[config.mk]
export PLATFORM = ihp-sg13g2
export DESIGN_NAME = buffer_mux_arbiter
export DESIGN_NICKNAME = d
export VERILOG_FILES = /design/src/rtl/buffer_mux_arbiter.sv
export SDC_FILE = /design/constraint.sdc
export NUM_CORES = 1
export LEC_CHECK = 0
export BUFFER_PORTS_ARGS = -buffer_cell sg13g2_buf_2
export CAP_MARGIN = 20
export CORE_AREA = 22 22 143 146
export CTS_CLUSTER_DIAMETER = 100
export DETAILED_ROUTE_END_ITERATION = 10
export DIE_AREA = 0 0 165 168
export PLACE_DENSITY_LB_ADDON = 0.1
export SLEW_MARGIN = 20
export SYNTH_ARGS = -nofsm -noshare
export SYNTH_HDL_FRONTEND = slang
export SYNTH_SLANG_ARGS = --single-unit
[constraint.sdc]
create_clock -name clk -period 2 [get_ports clk]
set_clock_uncertainty 0.2 [all_clocks]
set_input_delay 0.3 -clock clk [delete_from_list [all_inputs] [get_ports clk]]
set_output_delay 0.3 -clock clk [all_outputs]
set_load 0.1 [all_outputs]
[src/rtl/buffer_mux_arbiter.sv]
// -----------------------------------------------------------------------------
// buffer_mux_arbiter
//
// Four-requester round-robin arbiter with a one-beat registered output buffer.
// A granted requester's data is captured into out_data and held until the
// downstream side accepts it (out_valid & out_ready). The requester served at
// an acceptance edge is excluded from arbitration at that same edge, so a
// different requester can be loaded back-to-back without an out_valid gap.
//
// Optional feature (define BUFFER_MUX_ARB_LOCK_EN):
//   adds input `lock`. When lock[selector] and req[selector] are both set at
//   an acceptance edge, the same requester is regranted, it is not masked and
//   the round-robin pointer does not advance.
//
// Ports:
//   clk        in   clock, rising edge
//   rst_n      in   asynchronous active-low reset
//   req        in   [3:0] per-requester transfer requests
//   in_data0-3 in   [DATA_WIDTH-1:0] requester data
//   out_ready  in   downstream acceptance
//   lock       in   [3:0] hold-grant request (only with BUFFER_MUX_ARB_LOCK_EN)
//   out_valid  out  out_data holds an unaccepted beat
//   out_data   out  [DATA_WIDTH-1:0] registered mux output
//   selector   out  [1:0] index of current / last granted requester
//   grant      out  [3:0] one-hot of selector while out_valid, else 0
//   ack        out  [3:0] grant qualified by out_valid & out_ready
//   xfer_cnt   out  [15:0] accepted beat count, wraps
// -----------------------------------------------------------------------------
module buffer_mux_arbiter #(
  parameter int DATA_WIDTH = 40
) (
  input  logic                  clk,
  input  logic                  rst_n,
  input  logic [3:0]            req,
  input  logic [DATA_WIDTH-1:0] in_data0,
  input  logic [DATA_WIDTH-1:0] in_data1,
  input  logic [DATA_WIDTH-1:0] in_data2,
  input  logic [DATA_WIDTH-1:0] in_data3,
  input  logic                  out_ready,
`ifdef BUFFER_MUX_ARB_LOCK_EN
  input  logic [3:0]            lock,
`endif
  output logic                  out_valid,
  output logic [DATA_WIDTH-1:0] out_data,
  output logic [1:0]            selector,
  output logic [3:0]            grant,
  output logic [3:0]            ack,
  output logic [15:0]           xfer_cnt
);

  typedef enum logic {
    IDLE = 1'b0,
    BUSY = 1'b1
  } state_e;

  state_e                state_q, state_d;
  logic [DATA_WIDTH-1:0] data_q, data_d;
  logic [1:0]            sel_q, sel_d;
  logic [1:0]            ptr_q, ptr_d;
  logic [15:0]           cnt_q, cnt_d;

  logic [DATA_WIDTH-1:0] in_data [4];
  assign in_data[0] = in_data0;
  assign in_data[1] = in_data1;
  assign in_data[2] = in_data2;
  assign in_data[3] = in_data3;

  logic accept;
  assign accept = (state_q == BUSY) && out_ready;

  // Lock only matters while the locked requester is still asking.
  logic lock_hold;
`ifdef BUFFER_MUX_ARB_LOCK_EN
  assign lock_hold = lock[sel_q] & req[sel_q];
`else
  assign lock_hold = 1'b0;
`endif

  // ---------------------------------------------------------------------------
  // Round-robin pick. At an acceptance edge the search starts just past the
  // requester being served (the pointer value it is about to take) and that
  // requester is masked out for this one edge only.
  // ---------------------------------------------------------------------------
  logic [3:0] eligible;
  logic [1:0] start;
  logic       found;
  logic [1:0] win;

  // NOTE: every signal driven in always_comb gets a default first so no path
  // leaves it unassigned, which would otherwise infer a latch.
  always_comb begin
    eligible = req;
    start    = ptr_q;
    found    = 1'b0;
    win      = 2'd0;
    if (accept) begin
      start              = sel_q + 2'd1;
      eligible[sel_q]    = 1'b0;
    end
    for (int k = 0; k < 4; k++) begin
      if (!found && eligible[start + 2'(k)]) begin
        found = 1'b1;
        win   = start + 2'(k);
      end
    end
  end

  // ---------------------------------------------------------------------------
  // Next-state logic
  // ---------------------------------------------------------------------------
  always_comb begin
    state_d = state_q;
    data_d  = data_q;
    sel_d   = sel_q;
    ptr_d   = ptr_q;
    cnt_d   = cnt_q;
    unique case (state_q)
      IDLE: begin
        // out_ready is irrelevant here; nothing moves without a request.
        if (found) begin
          state_d = BUSY;
          data_d  = in_data[win];
          sel_d   = win;
        end
      end
      BUSY: begin
        if (out_ready) begin
          cnt_d = cnt_q + 16'd1;
          if (lock_hold) begin
            data_d = in_data[sel_q];
          end else begin
            ptr_d = sel_q + 2'd1;
            if (found) begin
              data_d = in_data[win];
              sel_d  = win;
            end else begin
              state_d = IDLE;
            end
          end
        end
      end
      default: state_d = IDLE;
    endcase
  end

  // NOTE: sequential state uses non-blocking assignments so all registers
  // update together from values sampled before the edge. Every register,
  // including the data buffer, is reset so a discarded beat never leaks out.
  always_ff @(posedge clk or negedge rst_n) begin
    if (!rst_n) begin
      state_q <= IDLE;
      data_q  <= '0;
      sel_q   <= 2'd0;
      ptr_q   <= 2'd0;
      cnt_q   <= 16'd0;
    end else begin
      state_q <= state_d;
      data_q  <= data_d;
      sel_q   <= sel_d;
      ptr_q   <= ptr_d;
      cnt_q   <= cnt_d;
    end
  end

  // ---------------------------------------------------------------------------
  // Outputs
  // ---------------------------------------------------------------------------
  assign out_valid = (state_q == BUSY);
  assign out_data  = data_q;
  assign selector  = sel_q;
  assign grant     = out_valid ? (4'b0001 << sel_q) : 4'b0000;
  assign ack       = grant & {4{out_valid & out_ready}};
  assign xfer_cnt  = cnt_q;

endmodule

# Yosys cells after proc, flatten, opt, wreduce, memory -nomap -nowiden
# Cells that the tools add are included.
[classes] add_sub_neg=5 magnitude_cmp=7 eq_ne=1 n_shift=1 muxes=33 n_bitwise=6 reduce_logical=9
[ops] cell="40-bit two-way mux" count=4
[ops] cell="40-bit binary-select mux with 2-bit select" count=1
[ops] cell="40-bit case mux with 2 select lines" count=1
[ops] cell="16-bit by 1-bit adder with 16-bit output, second input constant" count=1
[ops] cell="2-bit by 3-bit < comparator with 1-bit output, second input constant" count=5
[ops] cell="2-bit two-way mux" count=7
[ops] cell="1-bit two-way mux" count=11
[ops] cell="4-bit bitwise AND" count=2
[ops] cell="1-bit binary-select mux with 2-bit select" count=4
[ops] cell="4-bit two-way mux" count=2
[ops] cell="1-bit logical AND" count=5
[ops] cell="2-bit by 1-bit adder with 2-bit output, second input constant" count=2
[ops] cell="2-bit adder, second input constant" count=2
[ops] cell="4-bit NOT" count=1
[ops] cell="2-bit case mux with 2 select lines" count=1
[ops] cell="1-bit by 2-bit << shifter with 4-bit output, first input constant" count=1
[ops] cell="3-bit greater-or-equal comparator, second input constant" count=1
[ops] cell="1-bit zero test" count=3
[ops] cell="2-bit NOT with 3-bit output" count=1
[ops] cell="1-bit demux with 2-bit select" count=1
[ops] cell="2-bit by 1-bit greater-or-equal comparator with 1-bit output, second input constant" count=1
[ops] cell="2-bit inequality test, second input constant" count=1
[ops] cell="1-bit case mux with 2 select lines" count=1
[ops] cell="2-bit AND reduction" count=1
[ops] cell="other kinds (2)" count=2
[word_totals] ff_bits=61 inputBits=167 out_inout_bits=67 wordCells=67

# Logic depth before layout (Yosys ltp)
[depth] ltp_word=26 ltp_mapped=10 ltp_nobuf=7

# Least setup slack after synthesis
# OpenSTA, ideal clock, no wires.
[synth_path] kind="register to register" startpoint="reg state_q, in the netlist out_valid" endpoint="reg cnt_q[15], in the netlist xfer_cnt[15]" setup_time_ps=136 t_arrival_ps=1721 required_ps=1664 slack_ps=-57 path_stages_with_launch=9 path_buffers=2 synth_period_minus_slack_ps=2057 cell_sequence="dfrbpq_1 buf_16 and4_1 buf_8 nand4_1 nor3_2 nand4_1 nor2_2 xor2_1"
[synth_between] elab_chain_cells=1
[synth_lines] item="start, declared" line="56" rtl="state_e state_q, state_d;"
[synth_lines] item="start signal, assigned" line="157" rtl="state_q <= state_d;"
[synth_lines] item="2-bit AND reduction (no line)"
[synth_lines] item="end signal, assigned" line="161" rtl="cnt_q <= cnt_d;"
[synth_lines] item="end, declared" line="60" rtl="logic [15:0] cnt_q, cnt_d;"
# Every way passes these cells.
# A chain may end at the register's enable or synchronous reset.

# Final worst setup path
[layout_path] startpoint="reg state_q, in the netlist out_valid" endpoint="reg data_q[15], in the netlist out_data[15]"
[layout_between] elab_chain_cells=21
[layout_lines] item="branches (longest 21 deep; another with 2-bit by 1-bit adder with 2-bit output)"
[layout_lines] item="end signal, assigned" line="158" rtl="data_q <= data_d;"
[layout_lines] item="end, declared" line="57" rtl="logic [DATA_WIDTH-1:0] data_q, data_d;"
# Several ways; the timed one is not identified. The select of a mux whose other input is x is not followed.

==> results.cfg <==
[cts]
cts_sinks = 61
path_clk_slew_ns = 0.03
cts_buffer_depth = 2
tritoncts = done
cts-root-buf = buf_4
cts_max_level = 4
clkLatencyLatePin_ns = 0.33
numCtsBuffers = 17

[global_routing]
grt_max_degree = 17
antenna_found_initial = 0
grt_usage = 0.0859
grt_overflow = 0
grt_pass1_wl_mm = 25.6
grt_pass1_vias = 3398

[setup_path]
path_cells = nor2b_1 > nand4_1 > and2_1 > a221oi_1 > buf_4 > buf_1 > buf_1 > mux4_1 > mux2_1
cp-start-kind = register
crit_top_cell = buf_1
slowest_delay_ns = 0.23
crit_path_max_fanout = 8
cp_data_required_time_ns = 2.01
cp_data_arrival_time_ns = 1.84
cp_top_family = simple AND/OR/NAND/NOR gates
cp-end-kind = register
cp_num_buf_inv = 3
critPathSlowestCell = dfrbpq_2
crit_type = register to register

[sta]
tightest_slew_ns = 0.232
worst_slack_ns = 0.164
finalSetupViolations = 0
fmax_ghz = 0.545
grt_setup_unrepaired = false
slew_violations = 0
timing.final.crit_period_ns = 1.84
slew_headroom = 0.908
drv_fanout = 1
hold_viol = 0
fin_crit_sh = 0.918

[synth]
synthTopCellsByArea = dfrbpq_1, mux4_1, mux2_1
synthTopCellsByCount = dfrbpq_1, mux2_1, mux4_1, nand2_1, xnor2_1
syn_inst = 264
synth.avg_cell_area_um2 = 25.0
synth_nets = 431
synthesis.area_um2 = 6600
yosys_warnings = 1
synth.top_cell.area_share = 0.453
ys_seq_area_frac = 0.453
synth.distinct_cells = 30
synth_top_area_cell = dfrbpq_1
yosysMostFrequentCell = dfrbpq_1
synth-seq-cells = 61
synthFlopType = dfrbpq_1

[final_layout]
nNetsFinal = 714
drive_gt1_frac = 0.498
area_growth_pct = 42.7
fill_cells = 744
num_antenna_cells = 0
multi_input_area_um2 = 3220
fin_util = 0.646
seqCellArea_um2 = 2990

[place]
hpwl_mm = 15.5
routabilityCongestion = 0.624
io_buffers = 233
dp_slack_ns = -0.0698

[floorplanning]
rows = 32
core_um2 = 14600
io_pins = 234
die-area_um2 = 27700
die_y_um = 168
initial_core_util = 0.453
die_x_um = 165
well_tap_count = 0

[drt]
wire_per_inst_um = 32.3
drt_pass1_iterations = 4
totalWireLength_mm = 18.1
via_per_inst = 5.42
vias = 3035
ant_nets = 0
drt_iter0_drc = 120
drc = 0

[run_status]
violations = max-fanout violations
status = finished with violations

[power_and_ir_drop]
power.density_nw_per_um2 = 853
peakVddDrop_uv = 6870
p_leak_nw = 393

[run]
maxCapViolations = 0

[min_path]
hp-class = register to register
-- per-layer routing --
metal,up-vias,wire length (um),GRT usage
Metal1,1659,-,-
Metal2,1327,10200,0.223
Metal3,49,7470,0.130
Metal4,0,439,0.00114
Metal5,-,0,0
-- sequential cells by signal (all words and copies together), names as in the netlist --
name / cells
ptr_q: 2
out_valid: 1
selector: 2
xfer_cnt: 16
out_data: 40
-- worst register-to-register path, stage by stage (launching register included) --
cell and delay, ns:
dfrbpq_2 0.23, nor2b_1 0.13, nand4_1 0.13, and2_1 0.11, a221oi_1 0.21, buf_4 0.18, buf_1 0.09, buf_1 0.09
mux4_1 0.23, mux2_1 0.12
-- repair_timing --
item                       CTS  global route
hold buffers                 1             0
setup buffers                0             8
hold endpoints to repair     1             0
setup endpoints to repair    0            35
resized for setup            0             4
-- kinds of logic (layout without fill, tap and decap cells) --
family / count (synthesis) / after routing / synth area share
XOR/XNOR: 17 / 17 / 0.0374
flip-flops: 61 / 61 / 0.453
AO/OA/AOI/OAI: 19 / 19 / 0.0294
multiplexers: 82 / 82 / 0.347
buffers and inverters: 30 / 326 / 0.0597
AND/OR/NAND/NOR: 55 / 55 / 0.0737
-- metrics by stage --
step	TNS (ns)	area [um2]	hold WS [ns]	instances	power [mW]
floorplan	0	6600	0.103	264	6.12
global placement	-0.00520	8830	0.0678	519	6.96
detailed placement	-0.961	8830	0.0674	519	7.00
CTS	0	9340	0.0795	552	8.05
global route	0	9410	0.0906	560	8.34
finish	0	9410	0.0794	560	8.03
-- path summary, 6_finish.rpt --
path                            slack, ns      endpoint  cells past startpoint          from
worst max-delay path                 0.16  out_data[15]                      9     out_valid
worst min-delay path                 0.08  xfer_cnt[15]                      1  xfer_cnt[15]
worst max register to register       0.16  out_data[15]                      9     out_valid
worst min register to register       0.08  xfer_cnt[15]                      1  xfer_cnt[15]
max in group asynchronous            0.72  out_data[35]                      4         rst_n
min in group asynchronous            0.36     out_valid                      2         rst_n
-- layout make-up --
type / count / area share
clock buffers: 29 / 0.0509
multi-input cells: 173 / 0.342
clock inverters: 3 / 0.00174
inverters: 9 / 0.00521
repair buffers: 285 / 0.282
flip-flops and latches: 61 / 0.318
-- cell usage in the layout (no fill, tap or decap), types with 2 or more instances in the layout --
cell,synthesis,routed
buf_2,7,242
dfrbpq_1,61,58
mux2_1,42,42
mux4_1,40,40
buf_1,1,40
buf_8,6,20
nand2_1,14,14
inv_1,9,12
xnor2_1,12,12
nor2_1,11,11
buf_4,6,11
o21ai_1,9,9
nand3_1,5,5
and2_1,5,5
a21oi_1,5,5
xor2_1,5,5
nand4_1,4,4
nor2b_1,3,3
nand2b_1,4,3
a221oi_1,3,3
dfrbpq_2,0,3
nand3b_1,2,2
nor3_1,2,2
-- where the power goes --
part	internal (mW)	total (mW)	switching, mW
Combinational	1.71	4.45	2.74
Clock	0.673	1.03	0.360
Sequential	2.35	2.55	0.196
Total	4.73	8.03	3.30
(Power assumes the default switching activity.)
